[src/rtl/lru_matrix_arb_lock.sv]
// Matrix-based LRU arbiter with a registered one-hot grant, multi-beat grant lock,
// back-to-back re-arbitration on release, and a runtime fixed-priority override.
module lru_matrix_arb_lock #(
  parameter int N       = 4,
  parameter bit LOCK_EN = 1'b1,
  localparam int IDXW   = $clog2(N)
) (
  input  logic            clk,
  input  logic            rst,
  input  logic [N-1:0]    req,
  input  logic            last,
  input  logic            ack,
  input  logic            fixed_pri,
  output logic [N-1:0]    gnt,
  output logic            gnt_valid,
  output logic [IDXW-1:0] gnt_idx
);

  typedef enum logic {IDLE, GRANT} state_t;

  state_t          state_reg, state_next;
  logic [N-1:0]    gnt_reg, gnt_next;
  logic [IDXW-1:0] idx_reg, idx_next;
  logic [N-1:0]    m_reg [N];
  logic [N-1:0]    m_arb [N];
  logic [N-1:0]    beats [N];
  logic [N-1:0]    win_lru, win_fix, win;
  logic [IDXW-1:0] win_idx;
  logic            release_beat;

  assign release_beat = (state_reg == GRANT) && ack && (last || !LOCK_EN);

  // Order used for arbitration: on release the served index drops to the bottom first.
  always_comb begin
    for (int i = 0; i < N; i++) begin
      m_arb[i] = m_reg[i];
    end
    if (release_beat && !fixed_pri) begin
      for (int i = 0; i < N; i++) begin
        for (int j = 0; j < N; j++) begin
          if (i != j) begin
            if (i == int'(idx_reg)) begin
              m_arb[i][j] = 1'b0;
            end else if (j == int'(idx_reg)) begin
              m_arb[i][j] = 1'b1;
            end
          end
        end
      end
    end
  end

  genvar gi, gj;
  generate
    for (gi = 0; gi < N; gi++) begin : g_row
      for (gj = 0; gj < N; gj++) begin : g_col
        if (gi == gj) begin : g_diag
          assign beats[gi][gj] = 1'b1;
        end else begin : g_off
          assign beats[gi][gj] = !req[gj] || m_arb[gi][gj];
        end
      end
      assign win_lru[gi] = req[gi] && (&beats[gi]);
    end
  endgenerate

  assign win_fix = req & (-req);
  assign win     = fixed_pri ? win_fix : win_lru;

  always_comb begin
    win_idx = '0;
    for (int i = 0; i < N; i++) begin
      if (win[i]) begin
        win_idx = IDXW'(i);
      end
    end
  end

  always_comb begin
    state_next = state_reg;
    gnt_next   = gnt_reg;
    idx_next   = idx_reg;
    case (state_reg)
      IDLE: begin
        if (|req) begin
          gnt_next   = win;
          idx_next   = win_idx;
          state_next = GRANT;
        end
      end
      GRANT: begin
        if (release_beat) begin
          if (|req) begin
            gnt_next = win;
            idx_next = win_idx;
          end else begin
            gnt_next   = '0;
            state_next = IDLE;
          end
        end
      end
      default: state_next = IDLE;
    endcase
  end

  always_ff @(posedge clk) begin
    if (rst) begin
      state_reg <= IDLE;
      gnt_reg   <= '0;
      idx_reg   <= '0;
      for (int i = 0; i < N; i++) begin
        for (int j = 0; j < N; j++) begin
          m_reg[i][j] <= (i < j);
        end
      end
    end else begin
      state_reg <= state_next;
      gnt_reg   <= gnt_next;
      idx_reg   <= idx_next;
      for (int i = 0; i < N; i++) begin
        m_reg[i] <= m_arb[i];
      end
    end
  end

  assign gnt       = gnt_reg;
  assign gnt_valid = |gnt_reg;
  assign gnt_idx   = idx_reg;

endmodule

[config.mk]
export PLATFORM = asap7
export DESIGN_NAME = lru_matrix_arb_lock
export DESIGN_NICKNAME = d
export VERILOG_FILES = /design/src/rtl/lru_matrix_arb_lock.sv
export SDC_FILE = /design/constraint.sdc
export NUM_CORES = 1
export LEC_CHECK = 0
export BUFFER_PORTS_ARGS = -buffer_cell BUFx4_ASAP7_75t_R
export CORE_MARGIN = 1.5
export CORE_UTILIZATION = 52
export CORNER = TC
export CTS_BUF_LIST = BUFx2_ASAP7_75t_R
export CTS_CLUSTER_DIAMETER = 10
export DETAILED_ROUTE_END_ITERATION = 10
export PLACE_DENSITY = 0.74
export SLEW_MARGIN = 20
export SYNTH_ARGS = -nofsm -noshare
export SYNTH_HDL_FRONTEND = slang
export SYNTH_SLANG_ARGS = --single-unit
[constraint.sdc]
# times in ps, capacitances in fF
create_clock -name clk -period 420 [get_ports clk]
set_input_delay 84 -clock clk [delete_from_list [all_inputs] [get_ports clk]]
set_output_delay 84 -clock clk [all_outputs]
set_load 0.5 [all_outputs]
# After elaboration in Yosys (flattened, before gate mapping)
# Memory sizes are Yosys's and may differ from the RTL's.
# Cells that the tools add are included.
[word_totals]
register_bits = 7
ram_bits = 16
input_bits = 9
elab_cells = 98
memories = 1
[classes]
addsub = 1
eq_ne = 5
n_mux = 50
n_bitwise = 6
n_reduce_logical = 32
[mem_list]
columns = ["name", "words", "width", "read_ports", "rd_clocked_by_memory_dff", "wr", "line", "rtl"]
rows = [
  ["m_reg", 4, 4, 4, 0, 4, "24", "logic [N-1:0] m_reg [N];"],
]
[op_table]
columns = ["operator", "n"]
rows = [
  ["$mux 4", 8],
  ["$mux 1", 30],
  ["$mux 2", 7],
  ["$logic_or 1x1->1", 12],
  ["$reduce_and 3->1", 4],
  ["$pmux 4 s2", 1],
  ["$reduce_or 4->1", 2],
  ["$logic_and 1x1->1", 7],
  ["$mux 3", 2],
  ["$logic_not 1->1", 5],
  ["$and 4x4->4", 1],
  ["$eq 2x2->1 const A", 2],
  ["$neg 4->4", 1],
  ["$or 1x1->1", 4],
  ["$pmux 2 s2", 1],
  ["$eq 1x2->1 const A", 1],
  ["$logic_not 2->1", 1],
  ["$ne 2x1->1 const B", 1],
  ["$ne 2x2->1 const B", 1],
  ["$pmux 1 s2", 1],
  ["$reduce_and 2->1", 1],
  ["$not 1->1", 1],
]

# Depth between registers and ports, before layout
# Gate-level depths: netlist of the first run.
[depth]
ltp_word = 14
depth_mapped = 7
mapped_depth_nobuf = 6

# Least setup slack after synthesis of the first run
# No wires, ideal clock.
[synth_path]
kind = "input-to-reg"
from = "input port last"
to = "register idx_reg[0], in the netlist gnt_idx[0]"
setup_time_ps = 20.0
arrival_time_ps = 265.1
required_ps = 400.0
path_slack_ps = 135.0
path_stages = 6
path_buffers = 0
path_cell_list = "AND2x2 AND4x1 AO221x1 OA31x2 OA21x2 OA31x2"
[synth_via]
elab_chain_cells = 13
[synth_rtl]
columns = ["item", "line", "rtl"]
rows = [
  ["start, declared", "11", "input logic last,"],
  ["$logic_and 1x1->1 (*)", "31", "assign release_beat = (state_reg == GRANT) && ack && (last || !LOCK_EN);"],
  ["$logic_and 1x1->1", "38", "if (release_beat && !fixed_pri) begin"],
  ["$mux 2", "38", ""],
  ["$logic_or 1x1->1", "60", "assign beats[gi][gj] = !req[gj] || m_arb[gi][gj];"],
  ["$reduce_and 3->1", "63", "assign win_lru[gi] = req[gi] && (&beats[gi]);"],
  ["$logic_and 1x1->1", "63", ""],
  ["$mux 4", "68", "assign win = fixed_pri ? win_fix : win_lru;"],
  ["$mux 1", "73", "if (win[i]) begin"],
  ["$mux 2 (2 in series)", "73", ""],
  ["$mux 2", "85, 93", ""],
  ["$mux 2", "92", "if (release_beat) begin"],
  ["$pmux 2 s2", "83", "case (state_reg)"],
  ["end signal, assigned", "119", "idx_reg <= idx_next;"],
  ["end, declared", "23", "logic [IDXW-1:0] idx_reg, idx_next;"],
]
# Mark *: on every way between the ends. The rest lies on a longest branch, timed or not. The select of a mux whose other input is x is not followed.
# A chain may end at the register's enable or synchronous reset.

# Worst setup path in the final report of the first run
[layout_path]
from = "register idx_reg[1], in the netlist gnt_idx[1]"
to = "register idx_reg[0], in the netlist gnt_idx[0]"
[layout_via]
elab_chain_cells = 14
[layout_rtl]
columns = ["item", "line", "rtl"]
rows = [
  ["$eq 2x2->1, or another cell as far along", "42, 44", ""],
  ["$mux 1", "44", "end else if (j == int'(idx_reg)) begin"],
  ["$mux 1", "42", "if (i == int'(idx_reg)) begin"],
  ["$mux 2", "38", ""],
  ["$logic_or 1x1->1", "60", ""],
  ["$reduce_and 3->1", "63", ""],
  ["$logic_and 1x1->1", "63", ""],
  ["$mux 4 (*)", "68", ""],
  ["$mux 1", "73", ""],
  ["$mux 2", "73", ""],
  ["$mux 2 (*)", "73", ""],
  ["$mux 2 (*)", "85, 93", ""],
  ["$mux 2", "92", ""],
  ["$pmux 2 s2 (*)", "83", ""],
]
# Marks and branches as above.

==> results by group, run 1 <==
Critical path
  – CP Data Required Time: 458 ps
  – Worst EP arrival: 323 ps
  – Worst r2r dst: gnt_idx[0]
  – RR Startpoint: gnt_idx[1]
  – CP Max Fanout: 8
  – R2R depth: 6
  – CP Capture Type: flop
  – Critical path startpoint category: flop
  – Crit Path Category: flop to flop
  – R2R Setup Slk: 136 ps

Yosys
  – Sequential element share of the synthesized area: 0.348
  – Post-synth ARST share: 0
  – Predominant post-synthesis flop cell: DFFHQNx1
  – Syn_nets: 134
  – Syn avg cell area: 0.127 um^2
  – Syn. warnings: 1
  – Synth top area share: 0.348
  – Syn Std Cell Area: 15.9 um^2
  – Post-synth top area cell: DFFHQNx1
  – Cells after Synth: 125
  – Synth area leaders: DFFHQNx1 (35%), NAND2x1 (7.1%), AO21x1 (4.9%), INVx1 (4.1%), OA31x2 (4.1%)
  – Synthesis-stage register bit count: 19
  – Distinct cells, synth: 31

STA
  – # setup viols final: 0
  – Fin crit share: 0.677
  – Post-Route Setup TNS: 0 ps
  – Worst hold slack: 58.8 ps
  – Slew Viols, Final: 0
  – Slew margin rel.: 0.680
  – RSZ-0062 raised after global routing: false
  – Worst Skew: 3.77 ps
  – Crit path time final: 284 ps
  – Final Hold Fails: 0
  – Actual slew at the worst max-slew pin: 103 ps
  – Fmax: 3.52 GHz

GRT
  – Global Route Usage Sum: 0.0538
  – Total grt overflow: 0
  – Global-route wire length before repair: 490 um
  – Vias in the first global route: 1,098
  – Pin count of the biggest net entering global routing: 12

Routing
  – Drt pass-1 iters: 4
  – DRC: 0
  – Vias: 1,160
  – DR iter-0 viols: 9
  – Drt wl/cell: 1.65 um
  – DR vias/cell: 6.52
  – Final wirelength: 293 um
  – Post-route ant nets: 0

Clock network
  – CTS sink count: 19
  – PostCTS Resize Cnt: 0
  – CTS buffer count: 3
  – Worst-path clk slew: 33 ps
  – CTS tree: built
  – CTS H-tree depth: 1
  – Cts hold-fix bufs: 0
  – Post-CTS Setup Bufs: 0
  – Clk buf depth: 2
  – Clock Latency Late Sink: 46 ps
  – Root Driver: BUFx2

Floorplanning
  – Core area: 29.7 um^2
  – Initial Utilization: 0.536
  – Chip width: 8.54 um
  – Rows: 20
  – Die outline height: 8.54 um
  – Num ports: 16
  – Die area: 72.8 um^2

Placed design
  – Final HPWL DP: 229 um
  – Port Buf Inserts: 15
  – RePlAce Congestion: 0.476

Final layout
  – NumNets Final: 148
  – Ant. Diodes: 0
  – Area Growth Syn to Fin: 15.5%
  – Commonest non-fill, non-tap cell in the layout: DFFHQNx1
  – Commonest cells after routing, fill and taps aside: DFFHQNx1 (19), INVx1 (15), BUFx4 (15), NAND2x1 (13), AO21x1 (9)
  – Max FFs per register: 12
  – Proportion of layout cells with a drive suffix above 1: 0.304

Min path
  – Hold Path Class: flop to flop
  – Hold wc startpoint: m_reg[2][0]
  – Hold Crit Depth: 1
  – WHS Endpoint: m_reg[2][0]

Power
  – P_leak: 15.0 nW
  – Total power divided by cell area: 6020 mW/mm^2
  – Max IR drop VDD: 5.05 mV

Run status
  – Status: finished clean

Flow run
  – Max_cap viols: 0
[metal layers]
metal / vias up / track usage / routed length [um] / share of wire
M7: - / 0 / 0 / 0
M6: 0 / 0 / 0 / 0
M5: 0 / 0.0142 / 10 / 0.034
M4: 13 / 0.0221 / 18 / 0.061
M3: 52 / 0.112 / 150 / 0.51
M2: 629 / 0.112 / 113 / 0.39
M1: 466 / - / - / -
[kinds of logic (layout without fill, tap and decap cells)]
group | Yosys count | in the layout | synth area share
buf+inv | 23 | 36 | 0.0823
simple gates | 48 | 48 | 0.289
flops | 19 | 19 | 0.348
compound gates | 35 | 35 | 0.281
[how the worst max path moves through the flow]
| stage | from | endpoint | cells past startpoint |
|---|---|---|---|
| 6_report | gnt_idx[1] | gnt_idx[0] | 6 |
| 5_1_grt | gnt_idx[1] | gnt_idx[0] | 6 |
| 4_1_cts | gnt_idx[1] | gnt_idx[0] | 6 |
| 3_5_place_dp | fixed_pri | gnt_idx[1] | 7 |
| 3_3_place_gp | fixed_pri | gnt_idx[0] | 7 |
| 2_1_floorplan | last | gnt_idx[0] | 6 |
[critical path, stage by stage (launching register included)]
cell	delay [ps]
DFFHQNx1	88
INVx4	23
AND4x1	48
AO221x1	41
OA31x2	28
OA21x2	22
OA31x2	25
[report_power, final]
group | leakage (nW) | internal [mW] | switching, mW
Combinational | 10.5 | 0.0131 | 0.0130
Clock | 0.256 | 0.00803 | 0.0166
Sequential | 4.19 | 0.0570 | 0.00302
Total | 15.0 | 0.0782 | 0.0326
[synth_stat cells (all sizes together), types with 3 or more instances]
cell and n:
NOR2 4, OA31 3, BUF 6, AND2 6
OA211 3, AO21 9, OR4 4, INV 17
NAND2 13, AO221 3, OR2 4, AND3 4
DFFHQN 19, OR3 6, AOI21 5, AND4 4
OA21 3
[stage by stage]
step	worst slack [ps]	instance area [um^2]	power, mW	util	instances
after floorplan	135	15.9	0.0814	-	125
after global placement	100	18.1	0.0882	0.609	174
after detailed placement	97.9	18.1	0.0885	0.609	174
after CTS	138	18.4	0.111	0.619	178
after global routing	128	18.4	0.114	0.619	178
final	136	18.4	0.111	0.619	178
[layout make-up]
class	instances	area [um^2]
Clock buffer	3	0.219
Clock inverter	1	0.0583
Fill cell	159	11.3
Inverter	17	0.802
Multi-Input combinational cell	83	9.08
Sequential cell	19	5.54
Tap cell	40	1.17
Timing Repair Buffer	15	1.53
(Power assumes the default switching activity.)
==> run 2: changes to the inputs <==
- PLACE_DENSITY: 0.74 -> 0.77
- clock period: 420 -> 240 ps (I/O delays scaled with it)
==> run 2 against run 1 <==
  * The flow now finishes with violations (setup timing)
  * Largest cell class unchanged
  * Clock power increased by 85%
  * Worst hold slack got worse by 35 ps
  * Routed wire length increased by 17%
  * Sequential power increased by 75%
  * Global-route usage increased by 0.67 points
  * Clock skew increased by 0.61 ps
==> results by group, run 2 (synthesis results as in run 1) <==
STA
  – Final WS setup: -27.4 ps (was 136 ps)
  – Worst hold slack: 24.0 ps (was 58.8 ps)
  – Slew margin rel.: 0.665 (was 0.680)
  – Post-Route Setup TNS: -135 ps (was 0 ps)
  – Final Hold Fails: 0 (unchanged)
  – # setup viols final: 6 (was 0)
  – Actual slew at the worst max-slew pin: 107 ps (was 103 ps)
  – Slew Viols, Final: 0 (unchanged)
  – Fmax: 3.74 GHz (was 3.52 GHz)
  – RSZ-0062 raised after global routing: true (was false)
  – Fin crit share: 1.11 (was 0.677)
  – Crit path time final: 267 ps (was 284 ps)
  – Worst Skew: 4.38 ps (was 3.77 ps)

Placed design
  – Final HPWL DP: 277 um (was 229 um)
  – Placement Cell Area: 20.8 um^2 (was 18.1 um^2)
  – RePlAce Congestion: 0.519 (was 0.476)
  – Port Buf Inserts: 15 (unchanged)
  – Placed cell count: 203 (was 174)

Critical path
  – CP Max Fanout: 6 (was 8)
  – CP Data Required Time: 276 ps (was 458 ps)
  – Crit Path Category: flop to flop (unchanged)
  – CP Capture Type: flop (unchanged)
  – Worst EP arrival: 303 ps (was 323 ps)
  – Critical path startpoint category: flop (unchanged)

Power
  – Comb power frac: 0.288 (was 0.236)
  – Pint: 0.151 mW (was 0.0782 mW)
  – Switch share: 0.285 (was 0.295)
  – Sequential power share: 0.496 (was 0.542)
  – Max IR drop VDD: 6.38 mV (was 5.05 mV)
  – Clock network power share: 0.216 (was 0.222)
  – P_leak: 20.2 nW (was 15.0 nW)
  – Sw Pwr: 0.0601 mW (was 0.0326 mW)
  – Total power divided by cell area: 9890 mW/mm^2 (was 6020 mW/mm^2)

Routing
  – DR vias/cell: 6.32 (was 6.52)
  – Drt wl/cell: 1.65 um (about the same)
  – Final wirelength: 343 um (was 293 um)
  – DR iter-0 viols: 43 (was 9)
  – Drt pass-1 iters: 4 (unchanged)
  – Post-route ant nets: 0 (unchanged)
  – Vias: 1,314 (was 1,160)
  – DRC: 0 (unchanged)

Final layout
  – Final core occ: 0.717 (was 0.619)
  – Max FFs per register: 12 (unchanged)
  – Commonest cells after routing, fill and taps aside: BUFx3 (26), DFFHQNx1 (18), INVx1 (15), BUFx4 (14), NAND2x1 (13) (was DFFHQNx1 (19), INVx1 (15), BUFx4 (15), NAND2x1 (13), AO21x1 (9))
  – Commonest non-fill, non-tap cell in the layout: BUFx3 (was DFFHQNx1)
  – Ant. Diodes: 0 (unchanged)
  – NumNets Final: 178 (was 148)
  – Area Growth Syn to Fin: 33.8% (was 15.5%)
  – Cell Count, Final, Fillers Out: 208 (was 178)
  – Footprint of the multi-input gates: 9.10 um^2 (was 9.08 um^2)
  – Finished Cell Area: 21.3 um^2 (was 18.4 um^2)
  – Sequential Area: 5.55 um^2 (was 5.54 um^2)
  – Filler cells: 146 (was 159)
  – Proportion of layout cells with a drive suffix above 1: 0.440 (was 0.304)

Clock network
  – Root Driver: BUFx2 (unchanged)
  – Worst-path clk slew: 31 ps (was 33 ps)
  – CTS tree: built (unchanged)
  – Clock Latency Late Sink: 46 ps (about the same)
  – CTS sink count: 19 (unchanged)
  – Clk buf depth: 2 (unchanged)
  – CTS H-tree depth: 1 (unchanged)
  – CTS buffer count: 3 (unchanged)

Floorplanning
  – Num ports: 16 (unchanged)
  – Die area: 72.8 um^2 (unchanged)
  – Die outline height: 8.54 um (unchanged)
  – Rows: 20 (unchanged)
  – Chip width: 8.54 um (unchanged)
  – Initial Utilization: 0.536 (unchanged)
  – Core area: 29.7 um^2 (unchanged)

GRT
  – Global-route wire length before repair: 552 um (was 490 um)
  – Total grt overflow: 0 (unchanged)
  – Vias in the first global route: 1,304 (was 1,098)
  – Pin count of the biggest net entering global routing: 12 (unchanged)
  – Global Route Usage Sum: 0.0605 (was 0.0538)

Flow run
  – Max_cap viols: 0 (unchanged)

Run status
  – Failing checks: setup timing
  – Status: complete, but fails checks (was finished clean)

Min path
  – Hold Path Class: input pin to flop (was flop to flop)
-- run 2: changes by cell type in the layout (fill, tap and decap cells not counted), sizes merged --
cell	delta
BUF	+31
INV	-1
-- run 2: final timing paths --
| kind | from | end | slack (ps) | depth (start not counted) |
|---|---|---|---|---|
| hold reg to reg | m_reg[2][0] | m_reg[2][0] | 58 | 1 |
| hold / removal | rst | m_reg[3][0] | 24 | 2 |
| setup reg to reg | state_reg | gnt_idx[1] | -27 | 6 |
| setup / recovery | state_reg | gnt_idx[1] | -27 | 6 |
-- run 2: cell type report --
type                            instances  area share
Multi-Input combinational cell         83       0.427
Sequential cell                        19       0.261
Timing Repair Buffer                   45       0.207
Tap cell                               40      0.0547
Inverter                               17      0.0376
Clock buffer                            4      0.0137
-- run 2: routing by layer --
| metal | track usage | up-vias | wire length (um) |
|---|---|---|---|
| M1 | - | 526 | - |
| M2 | 0.122 | 687 | 118 |
| M3 | 0.134 | 87 | 179 |
| M4 | 0.0157 | 14 | 31 |
| M5 | 0.0202 | 0 | 13 |
| M6 | 0 | 0 | 0 |
| M7 | 0 | - | 0 |
-- run 2: power groups by stage --
stage	clock network [mW]	registers, mW	logic (mW)
finish	0.0456	0.105	0.0606
global route	0.0488	0.105	0.0629
CTS	0.0461	0.105	0.0592
detailed placement	0	0.108	0.0584
global placement	0	0.108	0.0576
floorplan	0	0.107	0.0351
-- run 2: per-stage QoR --
step | power (mW) | setup slack (ps)
3_3_place_gp | 0.166 | -36.9
2_1_floorplan | 0.142 | -25.3
5_1_grt | 0.217 | -32.0
3_5_place_dp | 0.167 | -38.7
6_report | 0.211 | -27.4
4_1_cts | 0.210 | -26.9
-- run 2: what timing repair did --
| item | in CTS | in global routing |
|---|---|---|
| setup buffers | 0 | 1 |
| hold buffers | 0 | 0 |
| pin swaps | 3 | 2 |
| setup endpoints to repair | 7 | 7 |
| resized for setup | 3 | 2 |
-- run 2: critical path, cell delays in order (launching register included) --
cell and delay [ps]:
DFFHQNx1 67, OR2x6 35, OR4x1 38, AO221x1 36
OR3x1 33, NAND2x1 16, OA31x2 31
==> run 3: changes to the inputs <==
- PLACE_DENSITY: 0.77 -> 0.74
- clock period: 240 -> 273 ps (I/O delays scaled with it)
==> run 3 against run 2 <==
  * The flow now finishes without violations
  * Sequential power fell by 12%
  * Global-route usage down 0.40 points
  * Count of clock-buffer cells in the layout down 1
  * Via count shrank 7.1%
  * Sequential cell count unchanged
  * Critical path type unchanged
  * Largest cell class unchanged
  * Highest routed layer unchanged
==> results by group, run 3 (synthesis results as in run 1) <==
GRT
  – Pin count of the biggest net entering global routing: 12 (unchanged)
  – Total grt overflow: 0 (unchanged)
  – Global-route wire length before repair: 519 um (was 552 um)
  – Global Route Usage Sum: 0.0565 (was 0.0605)
  – Vias in the first global route: 1,236 (was 1,304)

Final layout
  – Cell Count, Final, Fillers Out: 195 (was 208)
  – Proportion of layout cells with a drive suffix above 1: 0.394 (was 0.440)
  – Max FFs per register: 12 (unchanged)
  – NumNets Final: 165 (was 178)
  – Filler cells: 165 (was 146)
  – Area Growth Syn to Fin: 25.0% (was 33.8%)
  – Commonest non-fill, non-tap cell in the layout: DFFHQNx1 (was BUFx3)
  – Final core occ: 0.670 (was 0.717)
  – Finished Cell Area: 19.9 um^2 (was 21.3 um^2)
  – Ant. Diodes: 0 (unchanged)
  – Commonest cells after routing, fill and taps aside: DFFHQNx1 (18), BUFx3 (17), INVx1 (15), BUFx4 (15), NAND2x1 (13) (was BUFx3 (26), DFFHQNx1 (18), INVx1 (15), BUFx4 (14), NAND2x1 (13))

STA
  – Slew Viols, Final: 0 (unchanged)
  – Worst hold slack: 29.2 ps (was 24.0 ps)
  – Worst Skew: 3.76 ps (was 4.38 ps)
  – # setup viols final: 0 (was 6)
  – Fin crit share: 0.979 (was 1.11)
  – Final Hold Fails: 0 (unchanged)
  – Final WS setup: 5.61 ps (was -27.4 ps)
  – Crit path time final: 267 ps (about the same)
  – Fmax: 3.74 GHz (about the same)
  – Post-Route Setup TNS: 0 ps (was -135 ps)
  – Slew margin rel.: 0.691 (was 0.665)
  – RSZ-0062 raised after global routing: false (was true)
  – Actual slew at the worst max-slew pin: 99.0 ps (was 107 ps)

Floorplanning
  – Num ports: 16 (unchanged)
  – Die outline height: 8.54 um (unchanged)
  – Rows: 20 (unchanged)
  – Chip width: 8.54 um (unchanged)
  – Initial Utilization: 0.536 (unchanged)
  – Core area: 29.7 um^2 (unchanged)
  – Die area: 72.8 um^2 (unchanged)

Placed design
  – Final HPWL DP: 251 um (was 277 um)
  – RePlAce Congestion: 0.495 (was 0.519)
  – Placement Cell Area: 19.5 um^2 (was 20.8 um^2)
  – Placed cell count: 190 (was 203)
  – Port Buf Inserts: 15 (unchanged)
  – DP Worst Slack: -14.0 ps (was -38.7 ps)

Routing
  – DR vias/cell: 6.26 (was 6.32)
  – Post-route ant nets: 0 (unchanged)
  – Final wirelength: 310 um (was 343 um)
  – M3 Routed Length: 163 um (was 179 um)
  – Drt wl/cell: 1.59 um (was 1.65 um)
  – Wire length on M4: 21 um (was 31 um)
  – Drt pass-1 iters: 3 (was 4)
  – DRC: 0 (unchanged)
  – Wl on M2: 110 um (was 118 um)
  – Vias: 1,221 (was 1,314)
  – DR iter-0 viols: 28 (was 43)

Clock network
  – Clock Latency Late Sink: 48 ps (was 46 ps)
  – CTS tree: built (unchanged)
  – CTS sink count: 19 (unchanged)
  – Cts hold-fix bufs: 0 (unchanged)
  – Clk buf depth: 2 (unchanged)
  – CTS H-tree depth: 1 (unchanged)
  – Root Driver: BUFx2 (unchanged)
  – CTS buffer count: 3 (unchanged)
  – Worst-path clk slew: 34 ps (was 31 ps)

Flow run
  – Max_cap viols: 0 (unchanged)

Critical path
  – Critical path startpoint category: flop (unchanged)
  – CP Capture Type: flop (unchanged)
  – CP Max Fanout: 6 (unchanged)
  – Worst EP arrival: 307 ps (was 303 ps)
  – RR Startpoint: state_reg (unchanged)
  – Critical Path Start: state_reg (unchanged)
  – Crit Path Category: flop to flop (unchanged)
  – CP Data Required Time: 313 ps (was 276 ps)

Power
  – Overall Power: 0.177 mW (was 0.211 mW)
  – Max IR drop VDD: 5.35 mV (was 6.38 mV)
  – Total power divided by cell area: 8890 mW/mm^2 (was 9890 mW/mm^2)
  – P_leak: 17.7 nW (was 20.2 nW)

Min path
  – Hold Path Class: input pin to flop (unchanged)
  – Hold wc startpoint: rst (unchanged)

Run status
  – Status: finished clean (was complete, but fails checks)
==> run 3: cell types whose count changed in the layout (fill, tap and decap cells not counted) <==
cell / delta
INVx2: +1
BUFx3: -9
BUFx4: +1
BUFx2: -1
BUFx4f: -1
BUFx6f: -4
==> run 3: power breakdown <==
part / switching [mW] / total (mW) / internal, mW
Clock: 0.0266 / 0.0390 / 0.0124
Combinational: 0.0215 / 0.0461 / 0.0246
Sequential: 0.00425 / 0.0921 / 0.0878
Total: 0.0523 / 0.177 / 0.125
==> run 3: worst max-delay path, cell delays in order, from the launching register on <==
cell and delay (ps):
DFFHQNx1 69, OR2x6 35, OR4x2 47, AO32x1 34, AOI221x1 22, OA21x2 27, OA31x2 25
==> run 3: area by class of cell <==
type                       count  area, um^2  share of cell area
clock buffer                   3       0.219              0.0110
clock inverter                 1      0.0583             0.00293
inverter                      17       0.802              0.0403
multi-input combinational     83        9.10               0.457
sequential                    19        5.55               0.279
tap                           40        1.17              0.0586
timing repair buffer          32        3.02               0.152
==> run 3: final timing paths <==
| kind | cells after the start | to | slack, ps |
|---|---|---|---|
| worst min register to register | 1 | m_reg[2][0] | 58 |
| worst max register to register | 6 | gnt_idx[0] | 6 |
| worst max-delay path | 6 | gnt_idx[0] | 6 |
| worst min-delay path | 2 | m_reg[3][0] | 29 |
==> run 3: metal layers <==
layer / up-vias / part of all wire / global-route usage
M1: 500 / - / -
M2: 626 / 0.35 / 0.108
M3: 78 / 0.53 / 0.124
M4: 17 / 0.068 / 0.0140
M5: 0 / 0.045 / 0.0273
M6: 0 / 0 / 0
M7: - / 0 / 0
==> run 3: repair_timing <==
item	CTS	global route
gates resized for setup	0	2
endpoints found under the setup margin	4	4
pin swaps	0	6
hold endpoints to repair	0	0
setup buffers	1	0
